This design was run with modified .lib files in place of the original ASAP7 PDK's. Gate delays, capacitances and power were changed (see the excerpt below), so these are not the results of the original ASAP7. The PDK's .lef, .gds and wire RC files are unchanged.

File: src/rtl/siren_gen_if.sv
// siren_gen_if: control/status bundle for the siren tone generator.
//   EN, MODE            : enable and mode select (driven by the controller)
//   SPEAKER             : square-wave speaker drive
//   ACTIVE              : tone being generated
//   HALF_PERIOD [HPW]   : current half-period in clock cycles
//   USBPU               : USB pull-up, tied low by the generator
// HPW must match the HPW parameter of the siren_gen instance it connects to.
interface siren_gen_if #(
  parameter int HPW = 16
);
  logic           EN;
  logic [1:0]     MODE;
  logic           SPEAKER;
  logic           ACTIVE;
  logic [HPW-1:0] HALF_PERIOD;
  logic           USBPU;

  modport master (output EN, MODE, input SPEAKER, ACTIVE, HALF_PERIOD, USBPU);
  modport slave  (input EN, MODE, output SPEAKER, ACTIVE, HALF_PERIOD, USBPU);
endinterface

File: src/rtl/siren_gen.sv
// siren_gen: multi-mode siren tone generator on one square-wave pin.
//   MODE 0 off, 1 hi-lo alternation, 2 wail (slow sweep), 3 yelp (fast sweep).
// Ports:
//   CLK  system clock
//   RST  asynchronous active-high reset
//   bus  siren_gen_if.slave: EN, MODE in; SPEAKER, ACTIVE, HALF_PERIOD, USBPU out
// Build option: define SIREN_YELP_EN to make mode 3 sweep at SWEEP_CYC>>2;
// otherwise mode 3 behaves as wail (a 2<->3 change still restarts the tone).
module siren_gen #(
  parameter int CLK_HZ     = 16000000,
  parameter int HPW        = 16,
  parameter int HP_LO      = 18181,
  parameter int HP_HI      = 9090,
  parameter int PHASE_CYC  = 8388608,
  parameter int SWEEP_CYC  = 3520,
  parameter int SWEEP_STEP = 1
) (
  input logic       CLK,
  input logic       RST,
  siren_gen_if.slave bus
);
  localparam int PW  = (PHASE_CYC > 1) ? $clog2(PHASE_CYC) : 1;
  localparam int SWW = $clog2(SWEEP_CYC);

  localparam logic [HPW-1:0] LO      = HPW'(HP_LO);
  localparam logic [HPW-1:0] HI      = HPW'(HP_HI);
  localparam logic [HPW:0]   LO_X    = (HPW+1)'(HP_LO);
  localparam logic [HPW:0]   HI_X    = (HPW+1)'(HP_HI);
  localparam logic [HPW:0]   STEP_X  = (HPW+1)'(SWEEP_STEP);
  localparam logic [PW-1:0]  PH_LAST = PW'(PHASE_CYC - 1);
  localparam logic [SWW-1:0] SW_LAST = SWW'(SWEEP_CYC - 1);
`ifdef SIREN_YELP_EN
  localparam logic [SWW-1:0] YL_LAST = SWW'((SWEEP_CYC >> 2) - 1);
`endif

  typedef enum logic {IDLE, RUN} state_t;

  state_t         st, st_d;
  logic [1:0]     mode_q, mode_d;
  logic [HPW-1:0] hp, hp_d, tcnt, tcnt_d;
  logic [PW-1:0]  ph, ph_d;
  logic [SWW-1:0] sw, sw_d, sw_last;
  logic           dn, dn_d;      // 1: hp rising (pitch falling), 0: hp falling
  logic           spk, spk_d;
  logic           go;
  logic [HPW:0]   hp_sub, hp_add;

  assign go     = bus.EN && (bus.MODE != 2'd0);
  // One guard bit so hp - step can never wrap into a large value.
  assign hp_sub = {1'b0, hp} - STEP_X;
  assign hp_add = {1'b0, hp} + STEP_X;

`ifdef SIREN_YELP_EN
  assign sw_last = (mode_q == 2'd3) ? YL_LAST : SW_LAST;
`else
  assign sw_last = SW_LAST;
`endif

  always_ff @(posedge CLK or posedge RST) begin
    if (RST) begin
      st     <= IDLE;
      mode_q <= 2'd0;
      hp     <= LO;
      tcnt   <= '0;
      ph     <= '0;
      sw     <= '0;
      dn     <= 1'b0;
      spk    <= 1'b0;
    end else begin
      st     <= st_d;
      mode_q <= mode_d;
      hp     <= hp_d;
      tcnt   <= tcnt_d;
      ph     <= ph_d;
      sw     <= sw_d;
      dn     <= dn_d;
      spk    <= spk_d;
    end
  end

  always_comb begin
    st_d   = st;
    mode_d = mode_q;
    hp_d   = hp;
    tcnt_d = tcnt;
    ph_d   = ph;
    sw_d   = sw;
    dn_d   = dn;
    spk_d  = spk;
    if (!go) begin
      st_d   = IDLE;
      mode_d = 2'd0;
      hp_d   = LO;
      tcnt_d = '0;
      ph_d   = '0;
      sw_d   = '0;
      dn_d   = 1'b0;
      spk_d  = 1'b0;
    end else if (st == IDLE || bus.MODE != mode_q) begin
      // Restart: entering active, or switching between nonzero modes.
      st_d   = RUN;
      mode_d = bus.MODE;
      hp_d   = LO;
      tcnt_d = LO - HPW'(1);
      ph_d   = '0;
      sw_d   = '0;
      dn_d   = 1'b0;
      spk_d  = 1'b0;
    end else begin
      // Reload reads the registered hp, so a same-edge pitch step only
      // affects the following half-period.
      if (tcnt == '0) begin
        spk_d  = ~spk;
        tcnt_d = hp - HPW'(1);
      end else begin
        tcnt_d = tcnt - HPW'(1);
      end
      if (mode_q == 2'd1) begin
        if (ph == PH_LAST) begin
          ph_d = '0;
          hp_d = (hp == LO) ? HI : LO;
        end else begin
          ph_d = ph + PW'(1);
        end
      end else begin
        if (sw == sw_last) begin
          sw_d = '0;
          if (!dn) begin
            if (hp_sub[HPW] || hp_sub <= HI_X) begin
              hp_d = HI;
              dn_d = 1'b1;
            end else begin
              hp_d = hp_sub[HPW-1:0];
            end
          end else begin
            if (hp_add >= LO_X) begin
              hp_d = LO;
              dn_d = 1'b0;
            end else begin
              hp_d = hp_add[HPW-1:0];
            end
          end
        end else begin
          sw_d = sw + SWW'(1);
        end
      end
    end
  end

  assign bus.SPEAKER     = spk;
  assign bus.ACTIVE      = (st == RUN);
  assign bus.HALF_PERIOD = hp;
  assign bus.USBPU       = 1'b0;
endmodule

File: src/flat_wrapper.sv
// flat-port wrapper written by rule: the top's interface ports become plain ports
module siren_gen_flat 
#(
  parameter int CLK_HZ     = 16000000,
  parameter int HPW        = 16,
  parameter int HP_LO      = 18181,
  parameter int HP_HI      = 9090,
  parameter int PHASE_CYC  = 8388608,
  parameter int SWEEP_CYC  = 3520,
  parameter int SWEEP_STEP = 1
)
  (CLK, RST, bus_EN, bus_MODE, bus_SPEAKER, bus_ACTIVE, bus_HALF_PERIOD, bus_USBPU);
  siren_gen_if #(.HPW(HPW)) bus_i ();
  input logic CLK;
  input logic RST;
  input wire logic [$bits(bus_i.EN)-1:0] bus_EN;
  input wire logic [$bits(bus_i.MODE)-1:0] bus_MODE;
  output wire logic [$bits(bus_i.SPEAKER)-1:0] bus_SPEAKER;
  output wire logic [$bits(bus_i.ACTIVE)-1:0] bus_ACTIVE;
  output wire logic [$bits(bus_i.HALF_PERIOD)-1:0] bus_HALF_PERIOD;
  output wire logic [$bits(bus_i.USBPU)-1:0] bus_USBPU;
  assign bus_i.EN = bus_EN;
  assign bus_i.MODE = bus_MODE;
  assign bus_SPEAKER = bus_i.SPEAKER;
  assign bus_ACTIVE = bus_i.ACTIVE;
  assign bus_HALF_PERIOD = bus_i.HALF_PERIOD;
  assign bus_USBPU = bus_i.USBPU;
  siren_gen #(.CLK_HZ(CLK_HZ), .HPW(HPW), .HP_LO(HP_LO), .HP_HI(HP_HI), .PHASE_CYC(PHASE_CYC), .SWEEP_CYC(SWEEP_CYC), .SWEEP_STEP(SWEEP_STEP)) u_core (.CLK(CLK), .RST(RST), .bus(bus_i));
endmodule
File: config.mk
export PLATFORM = asap7
export DESIGN_NAME = siren_gen_flat
export DESIGN_NICKNAME = d
export VERILOG_FILES = /design/src/rtl/siren_gen_if.sv /design/src/rtl/siren_gen.sv /design/src/flat_wrapper.sv
export SDC_FILE = /design/constraint.sdc
export NUM_CORES = 1
export LEC_CHECK = 0
export BUFFER_PORTS_ARGS = -buffer_cell BUFx4_ASAP7_75t_R
export CORE_MARGIN = 2
export CORE_UTILIZATION = 25
export CORNER = TC
export CTS_CLUSTER_DIAMETER = 20
export CTS_CLUSTER_SIZE = 8
export DETAILED_ROUTE_END_ITERATION = 8
export SKIP_LAST_GASP = 1
export SLEW_MARGIN = 30
export SYNTH_ARGS = -nofsm -noshare
export SYNTH_HDL_FRONTEND = slang
export SYNTH_SLANG_ARGS = --single-unit
export TC_NLDM_LIB_FILES = /design/modified/asap7sc7p5t_AO_RVT_TT_nldm_211120.lib /design/modified/asap7sc7p5t_INVBUF_RVT_TT_nldm_220122.lib /design/modified/asap7sc7p5t_OA_RVT_TT_nldm_211120.lib /design/modified/asap7sc7p5t_SIMPLE_RVT_TT_nldm_211120.lib /design/modified/asap7sc7p5t_SEQ_RVT_TT_nldm_220123.lib
File: constraint.sdc
# times in ps, capacitances in fF
create_clock -name CLK -period 1275 [get_ports CLK]
set_input_delay 191.25 -clock CLK [delete_from_list [all_inputs] [get_ports CLK]]
set_output_delay 191.25 -clock CLK [all_outputs]
set_load 3 [all_outputs]
File: asap7_excerpts/config.mk
# Excerpt of asap7/config.mk
# The design's config.mk overrides what is set with ?=.
export DONT_USE_CELLS          = *x1p*_ASAP7* *xp*_ASAP7*
export DONT_USE_CELLS          += SDF* ICG*
export PLACE_DENSITY ?= 0.60
export MIN_ROUTING_LAYER       ?= M2
export MIN_CLK_ROUTING_LAYER   ?= M4
export MAX_ROUTING_LAYER       ?= M7
File: asap7_excerpts/tech.lef
# Excerpt of asap7/lef/asap7_tech_1x_201209.lef
LAYER M1
  TYPE ROUTING ;
  DIRECTION VERTICAL ;
  PITCH 0.036 ;
  WIDTH 0.018 ;
END M1
LAYER M2
  TYPE ROUTING ;
  DIRECTION HORIZONTAL ;
  WIDTH 0.018 ;
  PITCH 0.045 0.036 ;
END M2
LAYER M3
  TYPE ROUTING ;
  DIRECTION VERTICAL ;
  PITCH 0.036 ;
  WIDTH 0.018 ;
END M3
LAYER M4
  TYPE ROUTING ;
  DIRECTION HORIZONTAL ;
  PITCH 0.048 ;
  WIDTH 0.024 ;
END M4
LAYER M5
  TYPE ROUTING ;
  DIRECTION VERTICAL ;
  PITCH 0.048 ;
  WIDTH 0.024 ;
END M5
LAYER M6
  TYPE ROUTING ;
  DIRECTION HORIZONTAL ;
  PITCH 0.064 ;
  WIDTH 0.032 ;
END M6
LAYER M7
  TYPE ROUTING ;
  DIRECTION VERTICAL ;
  PITCH 0.064 ;
  WIDTH 0.032 ;
  TYPE ROUTING ;
  DIRECTION VERTICAL ;
END M7
# Excerpt of asap7/lef/asap7sc7p5t_28_R_1x_220121a.lef
SITE asap7sc7p5t
  CLASS CORE ;
  SIZE 0.054 BY 0.270 ;
END asap7sc7p5t
File: asap7_excerpts/setRC.tcl
# Excerpt of asap7/setRC.tcl
# Resistance in kohm and capacitance in fF, per um of wire. Final timing uses extracted values instead.
set_layer_rc -layer M2 -resistance 4.62311E-02 -capacitance 1.84542E-01
set_layer_rc -layer M3 -resistance 3.63251E-02 -capacitance 1.53955E-01
set_layer_rc -layer M4 -resistance 2.03083E-02 -capacitance 1.89434E-01
set_layer_rc -layer M5 -resistance 1.93005E-02 -capacitance 1.71593E-01
set_layer_rc -layer M6 -resistance 1.18619E-02 -capacitance 1.76146E-01
set_layer_rc -layer M7 -resistance 1.25311E-02 -capacitance 1.47030E-01
set_wire_rc -signal -resistance 3.23151E-02 -capacitance 1.73323E-01
set_wire_rc -clock -resistance 5.13971E-02 -capacitance 1.44549E-01
File: asap7_excerpts/modified/cells.lib
/* modified .lib: these are not the original PDK's values */
/* Excerpt of the modified library that the flow read. It holds, for a selection of cell families,
   the type with the most total area after synthesis of run 1. It also covers part of the worst
   setup path after layout of run 1. Delay tables are given for some arcs of that path, cut to the
   rows and columns near its slews and loads. Where several tables fit an arc's edges, the slowest
   sets its delay; tables that set no delay on this path are left out. The other tables are samples,
   cut to their first index points. All files have the units and conditions of the first. Everything
   else is left out. */
/* /design/modified/asap7sc7p5t_AO_RVT_TT_nldm_211120.lib (modified) */
library (asap7sc7p5t_AO_RVT_TT_nldm_211120) {
  delay_model : table_lookup;
  capacitive_load_unit (1,ff);
  leakage_power_unit : "1pW";
  time_unit : "1ps";
  voltage_unit : "1V";
  nom_voltage : 0.7;
  lu_table_template (delay_template_7x7_x1) {
    variable_1 : input_net_transition;
    variable_2 : total_output_net_capacitance;
  }
  cell (AO21x1_ASAP7_75t_R) {
    area : 0.08748;
    leakage_power () {
      value : 59.4532;
    }
    pin (Y) {
      direction : output;
      function : "(A1 * A2) + (B)";
      timing () {
        related_pin : "B";
        timing_sense : positive_unate;
        timing_type : combinational;
        when : "(!A1 * A2)";
        cell_rise (delay_template_7x7_x1) {
          index_1 ("10, 20, 40, 80");
          index_2 ("0.72, 1.44, 2.88, 5.76");
          values ( \
            "16.6006, 19.9077, 26.1696, 38.4204", \
            "19.7768, 23.0939, 29.3686, 41.646", \
            "24.2137, 27.5834, 33.9256, 46.2508", \
            "30.2388, 33.6924, 39.9934, 52.3336" \
          );
        }
      }
    }
    pin (A1) {
      direction : input;
      capacitance : 0.67835;
    }
    pin (A2) {
      direction : input;
      capacitance : 0.695424;
    }
    pin (B) {
      direction : input;
      capacitance : 0.696299;
    }
  }
}
/* /design/modified/asap7sc7p5t_INVBUF_RVT_TT_nldm_220122.lib (modified) */
library (asap7sc7p5t_INVBUF_RVT_TT_nldm_211120) {
  lu_table_template (delay_template_7x7_x1) {
    variable_1 : input_net_transition;
    variable_2 : total_output_net_capacitance;
  }
  cell (BUFx2_ASAP7_75t_R) {
    area : 0.0729;
    leakage_power () {
      value : 77.7628;
    }
    pin (Y) {
      direction : output;
      function : "A";
    }
    pin (A) {
      direction : input;
      capacitance : 0.764019;
    }
  }
  cell (BUFx4_ASAP7_75t_R) {
    area : 0.10206;
    pin (Y) {
      direction : output;
      function : "A";
      timing () {
        related_pin : "A";
        timing_sense : positive_unate;
        timing_type : combinational;
        cell_rise (delay_template_7x7_x1) {
          index_1 ("5, 10");
          index_2 ("2.88, 5.76");
          values ( \
            "14.0176, 16.2743", \
            "14.9912, 17.3469" \
          );
        }
      }
    }
    pin (A) {
      direction : input;
      capacitance : 0.770414;
    }
  }
  cell (INVx1_ASAP7_75t_R) {
    area : 0.04374;
    leakage_power () {
      value : 27.6258;
    }
    pin (Y) {
      direction : output;
      function : "!A";
      timing () {
        related_pin : "A";
        timing_sense : negative_unate;
        timing_type : combinational;
        cell_rise (delay_template_7x7_x1) {
          index_1 ("5, 10");
          index_2 ("0.72, 1.44, 2.88");
          values ( \
            "7.59787, 10.8254, 17.1331", \
            "9.5693, 12.7775, 19.0442" \
          );
        }
      }
    }
    pin (A) {
      direction : input;
      capacitance : 0.799707;
    }
  }
}
/* /design/modified/asap7sc7p5t_OA_RVT_TT_nldm_211120.lib (modified) */
library (asap7sc7p5t_OA_RVT_TT_nldm_211120) {
  lu_table_template (delay_template_7x7_x1) {
    variable_1 : input_net_transition;
    variable_2 : total_output_net_capacitance;
  }
  power_lut_template (power_template_7x7_x1) {
    variable_1 : input_transition_time;
    variable_2 : total_output_net_capacitance;
  }
  cell (OA211x2_ASAP7_75t_R) {
    area : 0.11664;
    pin (Y) {
      direction : output;
      function : "(A1 * B * C) + (A2 * B * C)";
      timing () {
        related_pin : "B";
        timing_sense : positive_unate;
        timing_type : combinational;
        when : "(A1 * !A2 * C)";
        cell_rise (delay_template_7x7_x1) {
          index_1 ("10, 20");
          index_2 ("1.44, 2.88");
          values ( \
            "30.1308, 34.5627", \
            "32.69, 37.1198" \
          );
        }
      }
    }
    pin (A1) {
      direction : input;
      capacitance : 0.600353;
    }
    pin (A2) {
      direction : input;
      capacitance : 0.635797;
    }
    pin (B) {
      direction : input;
      capacitance : 0.484389;
    }
    pin (C) {
      direction : input;
      capacitance : 0.497478;
    }
  }
  cell (OA21x2_ASAP7_75t_R) {
    area : 0.10206;
    leakage_power () {
      value : 110.25;
    }
    pin (Y) {
      direction : output;
      function : "(A1 * B) + (A2 * B)";
      timing () {
        related_pin : "A1";
        timing_sense : positive_unate;
        timing_type : combinational;
        cell_rise (delay_template_7x7_x1) {
          index_1 ("5, 10");
          index_2 ("5.76, 11.52");
          values ( \
            "33.2728, 45.8902", \
            "34.8846, 47.5116" \
          );
        }
      }
      timing () {
        related_pin : "B";
        timing_sense : positive_unate;
        timing_type : combinational;
        when : "(A1 * !A2)";
        cell_rise (delay_template_7x7_x1) {
          index_1 ("10, 20, 40");
          index_2 ("11.52, 23.04, 46.08");
          values ( \
            "47.9483, 72.5318, 121.392", \
            "50.3785, 74.974, 123.839", \
            "54.8776, 79.4874, 128.352" \
          );
        }
      }
      internal_power () {
        related_pin : "B";
        when : "(!A1 * A2)";
        rise_power (power_template_7x7_x1) {
          index_1 ("5, 10, 20");
          index_2 ("1.44, 2.88");
          values ( \
            "0.223122, 0.233904", \
            "0.218365, 0.228822", \
            "0.212989, 0.217831" \
          );
        }
      }
    }
    pin (A1) {
      direction : input;
      capacitance : 0.682261;
    }
    pin (A2) {
      direction : input;
      capacitance : 0.719416;
    }
    pin (B) {
      direction : input;
      capacitance : 0.704364;
    }
  }
}
/* /design/modified/asap7sc7p5t_SIMPLE_RVT_TT_nldm_211120.lib (modified) */
library (asap7sc7p5t_SIMPLE_RVT_TT_nldm_211120) {
  lu_table_template (delay_template_7x7_x1) {
    variable_1 : input_net_transition;
    variable_2 : total_output_net_capacitance;
  }
  power_lut_template (power_template_7x7_x1) {
    variable_1 : input_transition_time;
    variable_2 : total_output_net_capacitance;
  }
  cell (AND3x1_ASAP7_75t_R) {
    area : 0.08748;
    leakage_power () {
      value : 65.494;
    }
    pin (Y) {
      direction : output;
      function : "(A * B * C)";
    }
    pin (A) {
      direction : input;
      capacitance : 0.849247;
    }
    pin (B) {
      direction : input;
      capacitance : 0.796342;
    }
    pin (C) {
      direction : input;
      capacitance : 0.795298;
    }
  }
  cell (AND4x1_ASAP7_75t_R) {
    area : 0.10206;
    pin (Y) {
      direction : output;
      function : "(A * B * C * D)";
      timing () {
        related_pin : "D";
        timing_sense : positive_unate;
        timing_type : combinational;
        cell_rise (delay_template_7x7_x1) {
          index_1 ("10, 20, 40, 80");
          index_2 ("5.76, 11.52, 23.04");
          values ( \
            "31.2756, 44.6871, 71.0999", \
            "32.1684, 45.5907, 72.0041", \
            "33.7389, 47.1671, 73.5823", \
            "36.2621, 49.7851, 76.2259" \
          );
        }
      }
    }
    pin (A) {
      direction : input;
      capacitance : 0.856253;
    }
    pin (B) {
      direction : input;
      capacitance : 0.79563;
    }
    pin (C) {
      direction : input;
      capacitance : 0.790998;
    }
    pin (D) {
      direction : input;
      capacitance : 0.817602;
    }
  }
  cell (NAND2x1_ASAP7_75t_R) {
    area : 0.08748;
    leakage_power () {
      value : 49.2672;
    }
    pin (Y) {
      direction : output;
      function : "(!A) + (!B)";
      timing () {
        related_pin : "A";
        timing_sense : negative_unate;
        timing_type : combinational;
        cell_rise (delay_template_7x7_x1) {
          index_1 ("5, 10");
          index_2 ("0.72, 1.44");
          values ( \
            "10.896, 14.0084", \
            "12.6971, 15.9117" \
          );
        }
      }
    }
    pin (A) {
      direction : input;
      capacitance : 1.30704;
    }
    pin (B) {
      direction : input;
      capacitance : 1.30724;
    }
  }
  cell (NOR2x1_ASAP7_75t_R) {
    area : 0.08748;
    leakage_power () {
      value : 32.8251;
    }
    pin (Y) {
      direction : output;
      function : "(!A * !B)";
      timing () {
        related_pin : "A";
        timing_sense : negative_unate;
        timing_type : combinational;
        cell_rise (delay_template_7x7_x1) {
          index_1 ("5, 10, 20");
          index_2 ("0.72, 1.44, 2.88");
          values ( \
            "6.36236, 8.28569, 12.0747", \
            "7.39311, 9.33163, 13.1403", \
            "9.02966, 11.1867, 15.0158" \
          );
        }
      }
    }
    pin (A) {
      direction : input;
      capacitance : 1.08147;
    }
    pin (B) {
      direction : input;
      capacitance : 1.09855;
    }
  }
  cell (OR2x2_ASAP7_75t_R) {
    area : 0.08748;
    pin (Y) {
      direction : output;
      function : "(A) + (B)";
      timing () {
        related_pin : "B";
        timing_sense : positive_unate;
        timing_type : combinational;
        cell_rise (delay_template_7x7_x1) {
          index_1 ("40, 80");
          index_2 ("11.52, 23.04");
          values ( \
            "45.1779, 65.9769", \
            "52.3309, 73.1505" \
          );
        }
      }
    }
    pin (A) {
      direction : input;
      capacitance : 0.526986;
    }
    pin (B) {
      direction : input;
      capacitance : 0.541595;
    }
  }
  cell (OR3x1_ASAP7_75t_R) {
    area : 0.08748;
    leakage_power () {
      value : 67.1748;
    }
    pin (Y) {
      direction : output;
      function : "(A) + (B) + (C)";
    }
    pin (A) {
      direction : input;
      capacitance : 0.615169;
    }
    pin (B) {
      direction : input;
      capacitance : 0.575184;
    }
    pin (C) {
      direction : input;
      capacitance : 0.575482;
    }
  }
  cell (TIEHIx1_ASAP7_75t_R) {
    area : 0.04374;
    leakage_power () {
      value : 0.666393;
    }
    pin (H) {
      direction : output;
      function : "1";
    }
  }
  cell (XNOR2x2_ASAP7_75t_R) {
    area : 0.16038;
    leakage_power () {
      value : 153.749;
    }
    pin (Y) {
      direction : output;
      function : "(A * B) + (!A * !B)";
      timing () {
        related_pin : "A";
        timing_sense : positive_unate;
        timing_type : combinational;
        when : "B";
        cell_rise (delay_template_7x7_x1) {
          index_1 ("5, 10, 20");
          index_2 ("1.44, 2.88");
          values ( \
            "17.4284, 20.3697", \
            "18.3473, 21.2882", \
            "20.1366, 23.0677" \
          );
        }
      }
      internal_power () {
        related_pin : "B";
        when : "!A";
        rise_power (power_template_7x7_x1) {
          index_1 ("5, 10");
          index_2 ("1.44, 2.88, 5.76");
          values ( \
            "0.612114, 0.621911, 0.631539", \
            "0.607165, 0.616556, 0.625831" \
          );
        }
      }
    }
    pin (A) {
      direction : input;
      capacitance : 1.18664;
    }
    pin (B) {
      direction : input;
      capacitance : 1.14722;
    }
  }
}
/* /design/modified/asap7sc7p5t_SEQ_RVT_TT_nldm_220123.lib (modified) */
library (asap7sc7p5t_SEQ_RVT_TT_nldm_220123) {
  lu_table_template (delay_template_7x7) {
    variable_1 : input_net_transition;
    variable_2 : total_output_net_capacitance;
  }
  power_lut_template (passive_power_template_7x1) {
    variable_1 : input_transition_time;
  }
  cell (DFFASRHQNx1_ASAP7_75t_R) {
    area : 0.37908;
    leakage_power () {
      value : 173.133;
    }
    pin (QN) {
      direction : output;
      function : "IQN";
      timing () {
        related_pin : "CLK";
        timing_sense : non_unate;
        timing_type : rising_edge;
        cell_rise (delay_template_7x7) {
          index_1 ("5, 10");
          index_2 ("0.72, 1.44");
          values ( \
            "50.2603, 55.3431", \
            "51.9505, 57.0317" \
          );
        }
      }
    }
    pin (CLK) {
      direction : input;
      capacitance : 0.666575;
      internal_power () {
        when : "(!D * !RESETN * !SETN * !QN)";
        rise_power (passive_power_template_7x1) {
          index_1 ("5, 10, 20");
          values ( \
            "0.226962, 0.224492, 0.220344" \
          );
        }
      }
    }
    pin (D) {
      direction : input;
      capacitance : 0.808818;
    }
    pin (RESETN) {
      direction : input;
      capacitance : 1.0653;
    }
    pin (SETN) {
      direction : input;
      capacitance : 1.55441;
    }
    ff (IQN,IQNN) {
      clear : "!SETN";
      clocked_on : "CLK";
      next_state : "!D";
      preset : "!RESETN";
    }
  }
}
(results with the modified .lib)
* Word level (Yosys, flattened, before mapping)
Cells that the tools add are included.
Word-level totals: bits in registers 72, latch bits 0, bits in writable memories 0, ROM bits 0, memories 0
Cells by class: add/sub/neg operators 6, multipliers 0, divide/modulo/power cells 0, order comparisons 2, equality and inequality tests 12, shifts and indexed selects 0, mux-type cells 34, bitwise operators 2, reduce and logical (&&, ||, !) cells 7
Operator list (number):
- $mux W16 | 11
- $mux W23 | 4
- $mux W12 | 4
- $sub A16 B1 Y16 const B | 2
- $add A23 B1 Y23 const B | 1
- $eq A23 B23 Y1 const B | 1
- $add A16 B1 Y17 const B | 1
- $ge A17 B15 Y1 const B | 1
- $le A17 B14 Y1 const B | 1
- $sub A16 B1 Y17 const B | 1
- $eq A16 B15 Y1 const B | 1
- $logic_not A16 Y1 | 1
- $mux W15 | 1
- $add A12 B1 Y12 const B | 1
- $eq A12 B12 Y1 const B | 1
- $mux W1 | 12
- $ne A3 B3 Y1 const B | 4
- $ne A4 B4 Y1 const B | 2
- $mux W2 | 2
- $reduce_and A2 Y1 | 2
- $eq A2 B1 Y1 const B | 1
- $logic_or A1 B1 Y1 | 2
- $ne A2 B2 Y1 | 1
- $ne A2 B2 Y1 const B | 1
- 3 further kinds | 4

* Logic depth before layout (Yosys ltp)
Gate-level depths: netlist of run 1.
word-level depth 9, gate-level depth with buffers 11

* Worst setup path before layout of run 1
OpenSTA, ideal clock, no wires.
path type input to register, start point in bus_EN, end point reg u_core.hp[7], in the netlist u_core.bus.HALF_PERIOD[7], setup time 21.9 ps, data arrival time 414.8 ps, data required time 1253.1 ps, path slack 838.2 ps, stages on the path 10, path buffers 2, cells stage by stage OA21x2 -> BUFx2 -> AND4x1 -> AND2x2 -> OA21x2 -> OR2x2 -> BUFx3 -> AO21x1 -> AO21x1 -> OA211x2
Between the ends: word-level cells in the longest chain between the ends 3
Ends and longest elaborated chain:
- start: declaration | line flat_wrapper.sv:16 | input wire logic [$bits(bus_i.EN)-1:0] bus_EN;
- $logic_and A1 B1 Y1 * | line siren_gen.sv:48 | assign go = bus.EN && (bus.MODE != 2'd0);
- $ne A4 B4 Y1 (no line)
- $reduce_and A2 Y1 (no line)
- end signal: assignment | line siren_gen.sv:72 | hp <= hp_d;
- end: declaration | line siren_gen.sv:40 | logic [HPW-1:0] hp, hp_d, tcnt, tcnt_d;
Every way passes the cells marked *; elsewhere a longest branch is shown, timed or not. A chain may end at the register's enable or synchronous reset.

* Final worst setup path of run 1
start point in bus_MODE[1], end point reg u_core.hp[7], in the netlist u_core.bus.HALF_PERIOD[7]
Between the ends: word-level cells in the longest chain between the ends 4
Ends and longest elaborated chain:
- start: declaration | line flat_wrapper.sv:17 | input wire logic [$bits(bus_i.MODE)-1:0] bus_MODE;
- $ne A2 B2 Y1 / $reduce_bool A2 Y1 (equally long branches) | line siren_gen.sv:99, siren_gen.sv:48
- $logic_or A1 B1 Y1 / $logic_and A1 B1 Y1 (equally long branches) | line siren_gen.sv:99, siren_gen.sv:48
- $ne A4 B4 Y1 (no line) / $mux W16 (equally long branches)
- $reduce_and A2 Y1 (no line) / $mux W16 (equally long branches)
Several ways; a longest one is shown, not always the timed one.

* Use of the excerpt's cells after synthesis of run 1
Instances and area:
- DFFASRHQNx1 | number 72, area of all instances 27.294 um^2
- OA21x2 | number 39, area of all instances 3.980 um^2
- XNOR2x2 | number 24, area of all instances 3.849 um^2
- AO21x1 | number 37, area of all instances 3.237 um^2
- AND3x1 | number 32, area of all instances 2.799 um^2
- OR3x1 | number 27, area of all instances 2.362 um^2
- OR2x2 | number 24, area of all instances 2.100 um^2
- INVx1 | number 47, area of all instances 2.056 um^2
- BUFx2 | number 28, area of all instances 2.041 um^2
- AND4x1 | number 17, area of all instances 1.735 um^2
- OA211x2 | number 14, area of all instances 1.633 um^2
- NAND2x1 | number 16, area of all instances 1.400 um^2
- NOR2x1 | number 14, area of all instances 1.225 um^2
- TIEHIx1 | number 1, area of all instances 0.044 um^2
- other types (20) | number 149, area of all instances 17.525 um^2
- total | number 541, area of all instances 73.279 um^2

* Slew, load and delay along the final worst setup path of run 1
Extracted parasitics: loads include the wires, and delays are computed at the effective capacitance, not at the whole load.
Launch: path type input to register, input arrival 191.2 ps
Arc by arc:
- BUFx4 | pins A -> Y, transitions rise -> rise, input wire delay 0.1 ps, slew at the input 0.2 ps, fanout 3, load 2.88 fF, arc delay 13.0 ps, output arrival 204.3 ps
- OA21x2 | pins A1 -> Y, transitions rise -> rise, input wire delay 0.3 ps, slew at the input 8.2 ps, fanout 7, load 5.90 fF, arc delay 34.4 ps, output arrival 239.0 ps
- AND4x1 | pins D -> Y, transitions rise -> rise, input wire delay 0.2 ps, slew at the input 34.1 ps, fanout 24, load 21.26 fF, arc delay 64.5 ps, output arrival 303.7 ps
- AND2x2 | pins A -> Y, transitions rise -> rise, input wire delay 8.1 ps, slew at the input 122.8 ps, fanout 14, load 12.56 fF, arc delay 34.5 ps, output arrival 346.3 ps
- OA21x2 | pins B -> Y, transitions rise -> rise, input wire delay 1.4 ps, slew at the input 37.5 ps, fanout 15, load 13.37 fF, arc delay 56.2 ps, output arrival 403.9 ps
- OR2x2 | pins B -> Y, transitions rise -> rise, input wire delay 0.4 ps, slew at the input 72.7 ps, fanout 16, load 17.67 fF, arc delay 60.7 ps, output arrival 465.0 ps
- AO21x1 | pins B -> Y, transitions rise -> rise, input wire delay 0.9 ps, slew at the input 79.2 ps, fanout 3, load 2.17 fF, arc delay 36.7 ps, output arrival 502.6 ps
- AO21x1 | pins B -> Y, transitions rise -> rise, input wire delay 0.1 ps, slew at the input 25.7 ps, fanout 1, load 0.63 fF, arc delay 20.6 ps, output arrival 523.3 ps
- OA211x2 | pins B -> Y, transitions rise -> rise, input wire delay 0.1 ps, slew at the input 10.9 ps, fanout 1, load 0.87 fF, arc delay 28.6 ps, output arrival 551.9 ps
At the end point: data arrival time 552.0 ps, data required time 1296.5 ps, path slack 744.5 ps

(results with the modified .lib)
==> results of run 1 <==
tightest hold or removal path, delay by kind of cell, from the launching register on:
kind,cells,cell delay [ps]
DFF,1,58
and+or+nand+nor,2,22
layout make-up:
type                    instances  area (sq um)
well taps                     124         3.616
clock inverters                 3        0.2916
tie cells                      73         3.193
fillers                      1288         203.7
clock buffers                  13         1.473
inverters                      47         2.085
flip-flops and latches         72         27.29
repair buffers                 23         2.333
multi-input cells             390         41.63
power groups by stage:
stage / logic, mW / clock network (mW) / registers (mW)
after detailed placement: 0.0248 / 0 / 0.0364
after global routing: 0.0259 / 0.0650 / 0.0355
after CTS: 0.0248 / 0.0627 / 0.0355
after global placement: 0.0248 / 0 / 0.0364
after floorplan: 0.0225 / 0 / 0.0361
final: 0.0248 / 0.0619 / 0.0355
metrics by stage:
stage	hold slack, ps	area [sq um]
6_report	65.62	81.91
5_1_grt	67.36	81.91
4_1_cts	66.52	81.91
3_5_place_dp	67.22	80.15
3_3_place_gp	66.85	80.15
2_1_floorplan	63.60	76.38
cells in the final DEF (no fill, tap or decap), types with 2 or more instances in the layout:
| cell | synthesis | routed |
|---|---|---|
| OAI22x1 | 2 | 2 |
| AO32x1 | 14 | 14 |
| AO221x1 | 8 | 8 |
| OR4x1 | 16 | 16 |
| OA21x2 | 39 | 39 |
| BUFx4 | 0 | 31 |
| OR5x1 | 2 | 2 |
| AOI22x1 | 5 | 5 |
| OR3x1 | 27 | 27 |
| AO22x1 | 3 | 3 |
| NOR3x1 | 2 | 2 |
| AO211x2 | 2 | 2 |
| BUFx2 | 28 | 2 |
| OR2x2 | 24 | 24 |
| OAI21x1 | 25 | 25 |
| NAND2x1 | 16 | 16 |
| AND4x1 | 17 | 17 |
| NAND3x1 | 4 | 4 |
| BUFx10 | 0 | 2 |
| DFFASRHQNx1 | 72 | 72 |
| XNOR2x2 | 24 | 24 |
| INVx5 | 0 | 2 |
| XOR2x2 | 5 | 5 |
| AND2x2 | 31 | 31 |
| AOI21x1 | 10 | 10 |
| OA211x2 | 14 | 14 |
| TIEHIx1 | 1 | 72 |
| NOR2x1 | 14 | 14 |
| AND3x1 | 32 | 32 |
| AND5x1 | 11 | 11 |
| INVx1 | 47 | 46 |
| AO21x1 | 37 | 37 |
| OA22x2 | 4 | 4 |
cell families after synthesis:
logic type | count (synthesis) | share of synthesized area (%)
buffers and inverters | 77 | 5.830
XOR/XNOR | 29 | 6.347
flip-flops | 72 | 37.25
AND/OR/NAND/NOR | 197 | 25.33
AO/OA/AOI/OAI | 164 | 25.13
other | 2 | 0.1194
routing by layer:
layer | vias up | track usage [%]
M4 | 29 | 1.371
M1 | 2035 | -
M5 | 0 | 0.6904
M6 | 0 | 0
M7 | - | 0
M2 | 3174 | 10.50
M3 | 232 | 8.632
registers in the layout, indices dropped and copies added (netlist names):
name	count
u_core.bus.ACTIVE	1
u_core.mode_q	2
u_core.bus.HALF_PERIOD	16
u_core.ph	23
u_core.dn	1
u_core.bus.SPEAKER	1
u_core.sw	12
u_core.tcnt	16
how the worst max path moves through the flow:
stage	to	slack (ps)	cells past startpoint
after global placement	u_core.bus.HALF_PERIOD[7]	706	9
after detailed placement	u_core.bus.HALF_PERIOD[7]	702	9
after CTS	u_core.bus.HALF_PERIOD[7]	747	9
after global routing	u_core.bus.HALF_PERIOD[7]	735	9
after floorplan	u_core.bus.HALF_PERIOD[0]	636	1
final	u_core.bus.HALF_PERIOD[7]	745	9
==> results.md, run 1 <==
- RSZ-0062 raised after global routing: false
- R2r startpoint: u_core.ph[0]
- DP Wirelength: around 1200 microns
- Worst Path Required: between 1000 and 1500 ps
- M3 WL post-DR: 810 microns
- Initial drt markers: ~180
- Grt ovf: 0
- Fin nets: 621
- Final hold vios: 0
- Most frequent cell after synthesis: DFFASRHQNx1
- Critical Path AT: approximately 550 ps
- Initial core utilization: about 26%
- Worst hold stages: 2
- Clock Sink Count: roughly 70
- Die area: approximately 450 sq um
- Total power: around 0.12 mW
- Worst R2R End: u_core.bus.HALF_PERIOD[7]
- Max clock buf depth: 2
- Crit-path slowest cell: AND4x1
- Num CTS Buffers: 9
- Clock Skews: 4.436 ps
- Crit. Startpoint: bus_MODE[1]
- Achievable Freq: 1885 MHz
- Cell Area, Synth: 73.28 sq um
- Cts-stage hold buffer count: 0
- Logic pwr share: between 20% and 30%
- Psw: ~0.049 mW
- Crit path cell chain: BUFx4, OA21x2, AND4x1, AND2x2, OA21x2, OR2x2, AO21x1, AO21x1, OA211x2
- Fin crit period: around 530 ps
- Worst Hold Launch: u_core.ph[12]
- Reg power frac: ~29%
- Power per cell area: approximately 1500 nW/um^2
- Vias in the first global route: between 4,000 and 5,000
- Placed insts: 729
- Warnings from Yosys: 1
- R2R Setup Slk: 773 ps
- Internal power: around 0.073 mW
- Setup ws final: ~740 ps
- Drt pass-1 iters: 4
- Max_cap viols: 0
- Top Family by Delay on Critical Path: compound AO/OA/AOI/OAI gates
- Clock latency on the worst-skew pair: roughly 42 ps
- Die height: approximately 21 microns
- Area Growth Syn to Fin: 11.78%
- Placement Rows: 62
- Status: finished, final reports clean
- Synth unique cells: 34
- Reg2Reg Depth: 8
- Post-Synthesis Cells: between 500 and 600
- Post-route ant nets: 0
- # diodes: 0
- Yosys top cell area share: between 30% and 40%
- GP Congestion: around 0.55
- H-tree levels: 3
- Post-layout util: between 20% and 30%
- Synth top cells by count: 72 x DFFASRHQNx1, 47 x INVx1, 39 x OA21x2
- Setup_tns: 0 ps
- Routed WL: 1635 microns
- M4 Wirelength: about 120 microns
- Hold EP: u_core.ph[12]
- WL M2: 686 microns
- Least-Margin Pin Slew: around 190 ps
- Synth Flop Type: DFFASRHQNx1
- Seq/Total Area, Yosys: a little under two fifths
- IO Port Bufs: 22
- Wire length per cell: 2.195 microns
- First-pass GRT wire length: between 2000 and 3000 microns
- Top Metal Used: M5
- Slew HR: 40.41%
- Core area: 285.7 sq um
- Clk pin slew, worst setup/hold paths: ~18 ps
- LEAKAGE: approximately 41 nW
- Setup Fix Bufs, Post-CTS: 0
- Dpl ws: 701.6 ps
- Largest net degree at the start of global routing: roughly 40
- Switch share: between 40% and 50%
- Peak supply drop: approximately 540 uV
- Yosys top cell by area: DFFASRHQNx1
- Post-CTS sizing: 0
- Tcrit/Tclk final: between 40% and 50%
- Largest cells by area after synthesis: DFFASRHQNx1 37%, OA21x2 5.4%, XNOR2x2 5.3%, AO21x1 4.4%, OAI21x1 4.0%
- All-Layer GR Usage: under 10%
- Ys async rst share: between 90% and 100%
- Hold crit path type: flop to flop
- Worst-path fanout max: 24
- Die W: roughly 21 microns
- Synthesized area per cell: about 0.14 sq um
- CP Launch Type: primary input
- CTS tree: built
- CP max stage delay: 64 ps
- WP buf/inv: 1
- Clock network fraction of total power: slightly above 50%
- DR DRC count: 0
- Vias: around 5,500
- Num ports: 24
- Path type of the worst setup path: primary input to flop
- Root Driver: BUFx4
- Final Max Slew Viols: 0
- Fin cells: approximately 750
- Avg Vias per Cell: around 7.3
- Share of cells above drive strength 1: approximately 30%
- #FFs+latches synth: a little over 70
- Final Setup Violations: 0
- CP Capture Type: flop
Note: power is estimated with default switching activity, not from simulation.
==> run 2: changes to the inputs <==
clock period = 540 ps   (was 1275 ps; I/O delays follow)
(results with the modified .lib)
==> run 2 against run 1 <==
Net effect: global-route usage decreased by 0.079 points; register-to-register slack got worse by 700 ps; routed wire length down 0.12%; total power rose to 2.5 times the previous value; first-iteration DRC count decreased by 19%; sequential share of layout area is 0.41 points lower; clock-buffer cell count rose by 2; worst setup slack worse by 670 ps; clock skew fell by 0.72 ps; utilization grew 0.36 points; critical endpoint unchanged; largest cell class unchanged; largest power group unchanged.
==> results.md, run 2 (synthesis results as in run 1) <==
- Setup Fix Bufs, Post-CTS: 0 (unchanged)
- # diodes: 0 (unchanged)
- Die W: 21.12 microns (unchanged)
- Fin nets: 630 (+1.4%)
- Clock Sink Count: 72 (unchanged)
- Clock Skews: 3.716 ps (-0.7199 ps)
- Max clock buf depth: 2 (unchanged)
- Most frequent cells in the layout: 72 x DFFASRHQNx1, 72 x TIEHIx1, 46 x INVx1
- CTS tree: built
- Num ports: 24 (unchanged)
- Achievable Freq: between 2000 and 2500 MHz
- Grt ovf: 0 (unchanged)
- Post-CTS sizing: 0 (unchanged)
- Area Growth Syn to Fin: 13.17%
- Root Driver: BUFx4
- Tcrit/Tclk final: around 86%
- Path type of the worst setup path: flop to flop
- Post-route ant nets: 0 (unchanged)
- Drt pass-1 iters: 4 (unchanged)
- Clk pin slew, worst setup/hold paths: 17 ps (about the same)
- Cts-stage hold buffer count: 0 (unchanged)
- R2R Setup Slk: 73 ps (-700 ps)
- Critical Path AT: 500 ps (-52 ps)
- Largest net degree at the start of global routing: 35 (-15%)
- GP Congestion: 0.5488 (-0.87%)
- DR DRC count: 0 (unchanged)
- Least-Margin Pin Slew: 171.7 ps (-18.97 ps)
- Biggest register: u_core.ph
- Initial core utilization: 25.65% (unchanged)
- Power per cell area: 3720 nW/um^2 (+150%)
- Final Max Slew Viols: 0 (unchanged)
- Placement Rows: 62 (unchanged)
- Vias: 5,539 (+1.3%)
- CP Capture Type: flop
- Core area: 285.7 sq um (unchanged)
- Max FFs per register: 23 (unchanged)
- Initial drt markers: 143 (-19%)
- All-Layer GR Usage: 4.294% (-0.079 points)
- Hold crit path type: primary input to flop
- Post-route cell area: 82.93 sq um (+1.2%)
- Max_cap viols: 0 (unchanged)
- Vias in the first global route: 4,811 (-0.60%)
- Num CTS Buffers: 9 (unchanged)
- Peak supply drop: 1488 uV (+180%)
- Worst Path Required: 573 ps (-723 ps)
- Die height: 21.12 microns (unchanged)
- LEAKAGE: 42.06 nW (+3.0%)
- DP Wirelength: 1173 microns (-1.2%)
- Setup_tns: 0 ps (unchanged)
- Status: finished, final reports clean
- DP Area: 80.93 sq um (+0.98%)
- Final hold vios: 0 (unchanged)
- Fin crit period: 467.1 ps
- Slew HR: 46.34% (+5.9 points)
- Worst-path fanout max: 16 (-33%)
- CP Launch Type: flop
- Die area: 446.1 sq um (unchanged)
- Multi-input gate area: 41.63 sq um (unchanged)
- H-tree levels: 3 (unchanged)
- Routed WL: 1633 microns (-0.12%)
- First-pass GRT wire length: 2526 microns (-1.9%)
- Share of cells above drive strength 1: 30.68% (+0.89 points)
- Wire length per cell: 2.169 microns (-1.2%)
- Storage element area: 27.29 sq um (unchanged)
- RSZ-0062 raised after global routing: false
- Fill cell count: 1,326 (+3.0%)
- Final Setup Violations: 0 (unchanged)
- Clock latency on the worst-skew pair: 41 ps (about the same)
- Avg Vias per Cell: 7.356 (+0.19%)
- IO Port Bufs: 22 (unchanged)
==> run 2: cell count changes in the layout (fill, tap and decap cells not counted) <==
cell	delta
INVx5	-2
INVx4	-1
BUFx16f	+1
BUFx3	+9
BUFx10	+1
==> run 2: cell type report <==
type                    count  area share, %
clock buffers              15          2.409
multi-input cells         390          50.19
inverters                  47          2.514
tie cells                  73          3.850
repair buffers             32          3.762
well taps                 124          4.360
flip-flops and latches     72          32.91
==> run 2: through the flow <==
stage               cells  utilization, %  power (mW)  hold WS [ps]  worst slack (ps)
floorplan             612               -      0.1383         63.60             11.59
global placement      738           28.33      0.1451         65.42             77.95
detailed placement    738           28.33      0.1451         65.68             76.07
CTS                   753           29.03      0.3112         48.55             72.79
global route          753           29.03      0.3182         48.17             60.20
finish                753           29.03      0.3085         50.73             72.92
==> run 2: power breakdown <==
part | total (mW) | switching [mW] | internal [mW]
clock network | 0.165 | 0.0737 | 0.0916
logic | 0.0596 | 0.0347 | 0.0248
registers | 0.0836 | 0.00240 | 0.0812
total | 0.308 | 0.111 | 0.198
==> run 2: path summary, 6_finish.rpt <==
kind                                from                        end  cells past startpoint
setup / recovery            u_core.ph[0]  u_core.bus.HALF_PERIOD[7]                     10
hold reg to reg            u_core.ph[12]              u_core.ph[12]                      2
max in group asynchronous            RST  u_core.bus.HALF_PERIOD[9]                      3
hold / removal               bus_MODE[0]           u_core.mode_q[0]                      2
min in group asynchronous            RST               u_core.sw[7]                      2
setup reg to reg            u_core.ph[0]  u_core.bus.HALF_PERIOD[7]                     10
==> run 2: layer usage <==
layer | vias to the layer above | track usage (%) | wire [microns]
M2 | 3199 | 10.27 | 680
M4 | 31 | 1.328 | 131
M3 | 257 | 8.455 | 798
M6 | 0 | 0 | 0
M7 | - | 0 | 0
M1 | 2052 | - | -
M5 | 0 | 0.7700 | 21
==> run 2: critical path, cell delays in order (launching register included) <==
cell	delay (ps)
DFFASRHQNx1	86
OR4x1	64
OR5x1	59
OR4x2	54
OA21x2	30
BUFx3	18
OR2x2	24
BUFx3	20
AO21x1	34
OR3x1	28
OA211x2	40
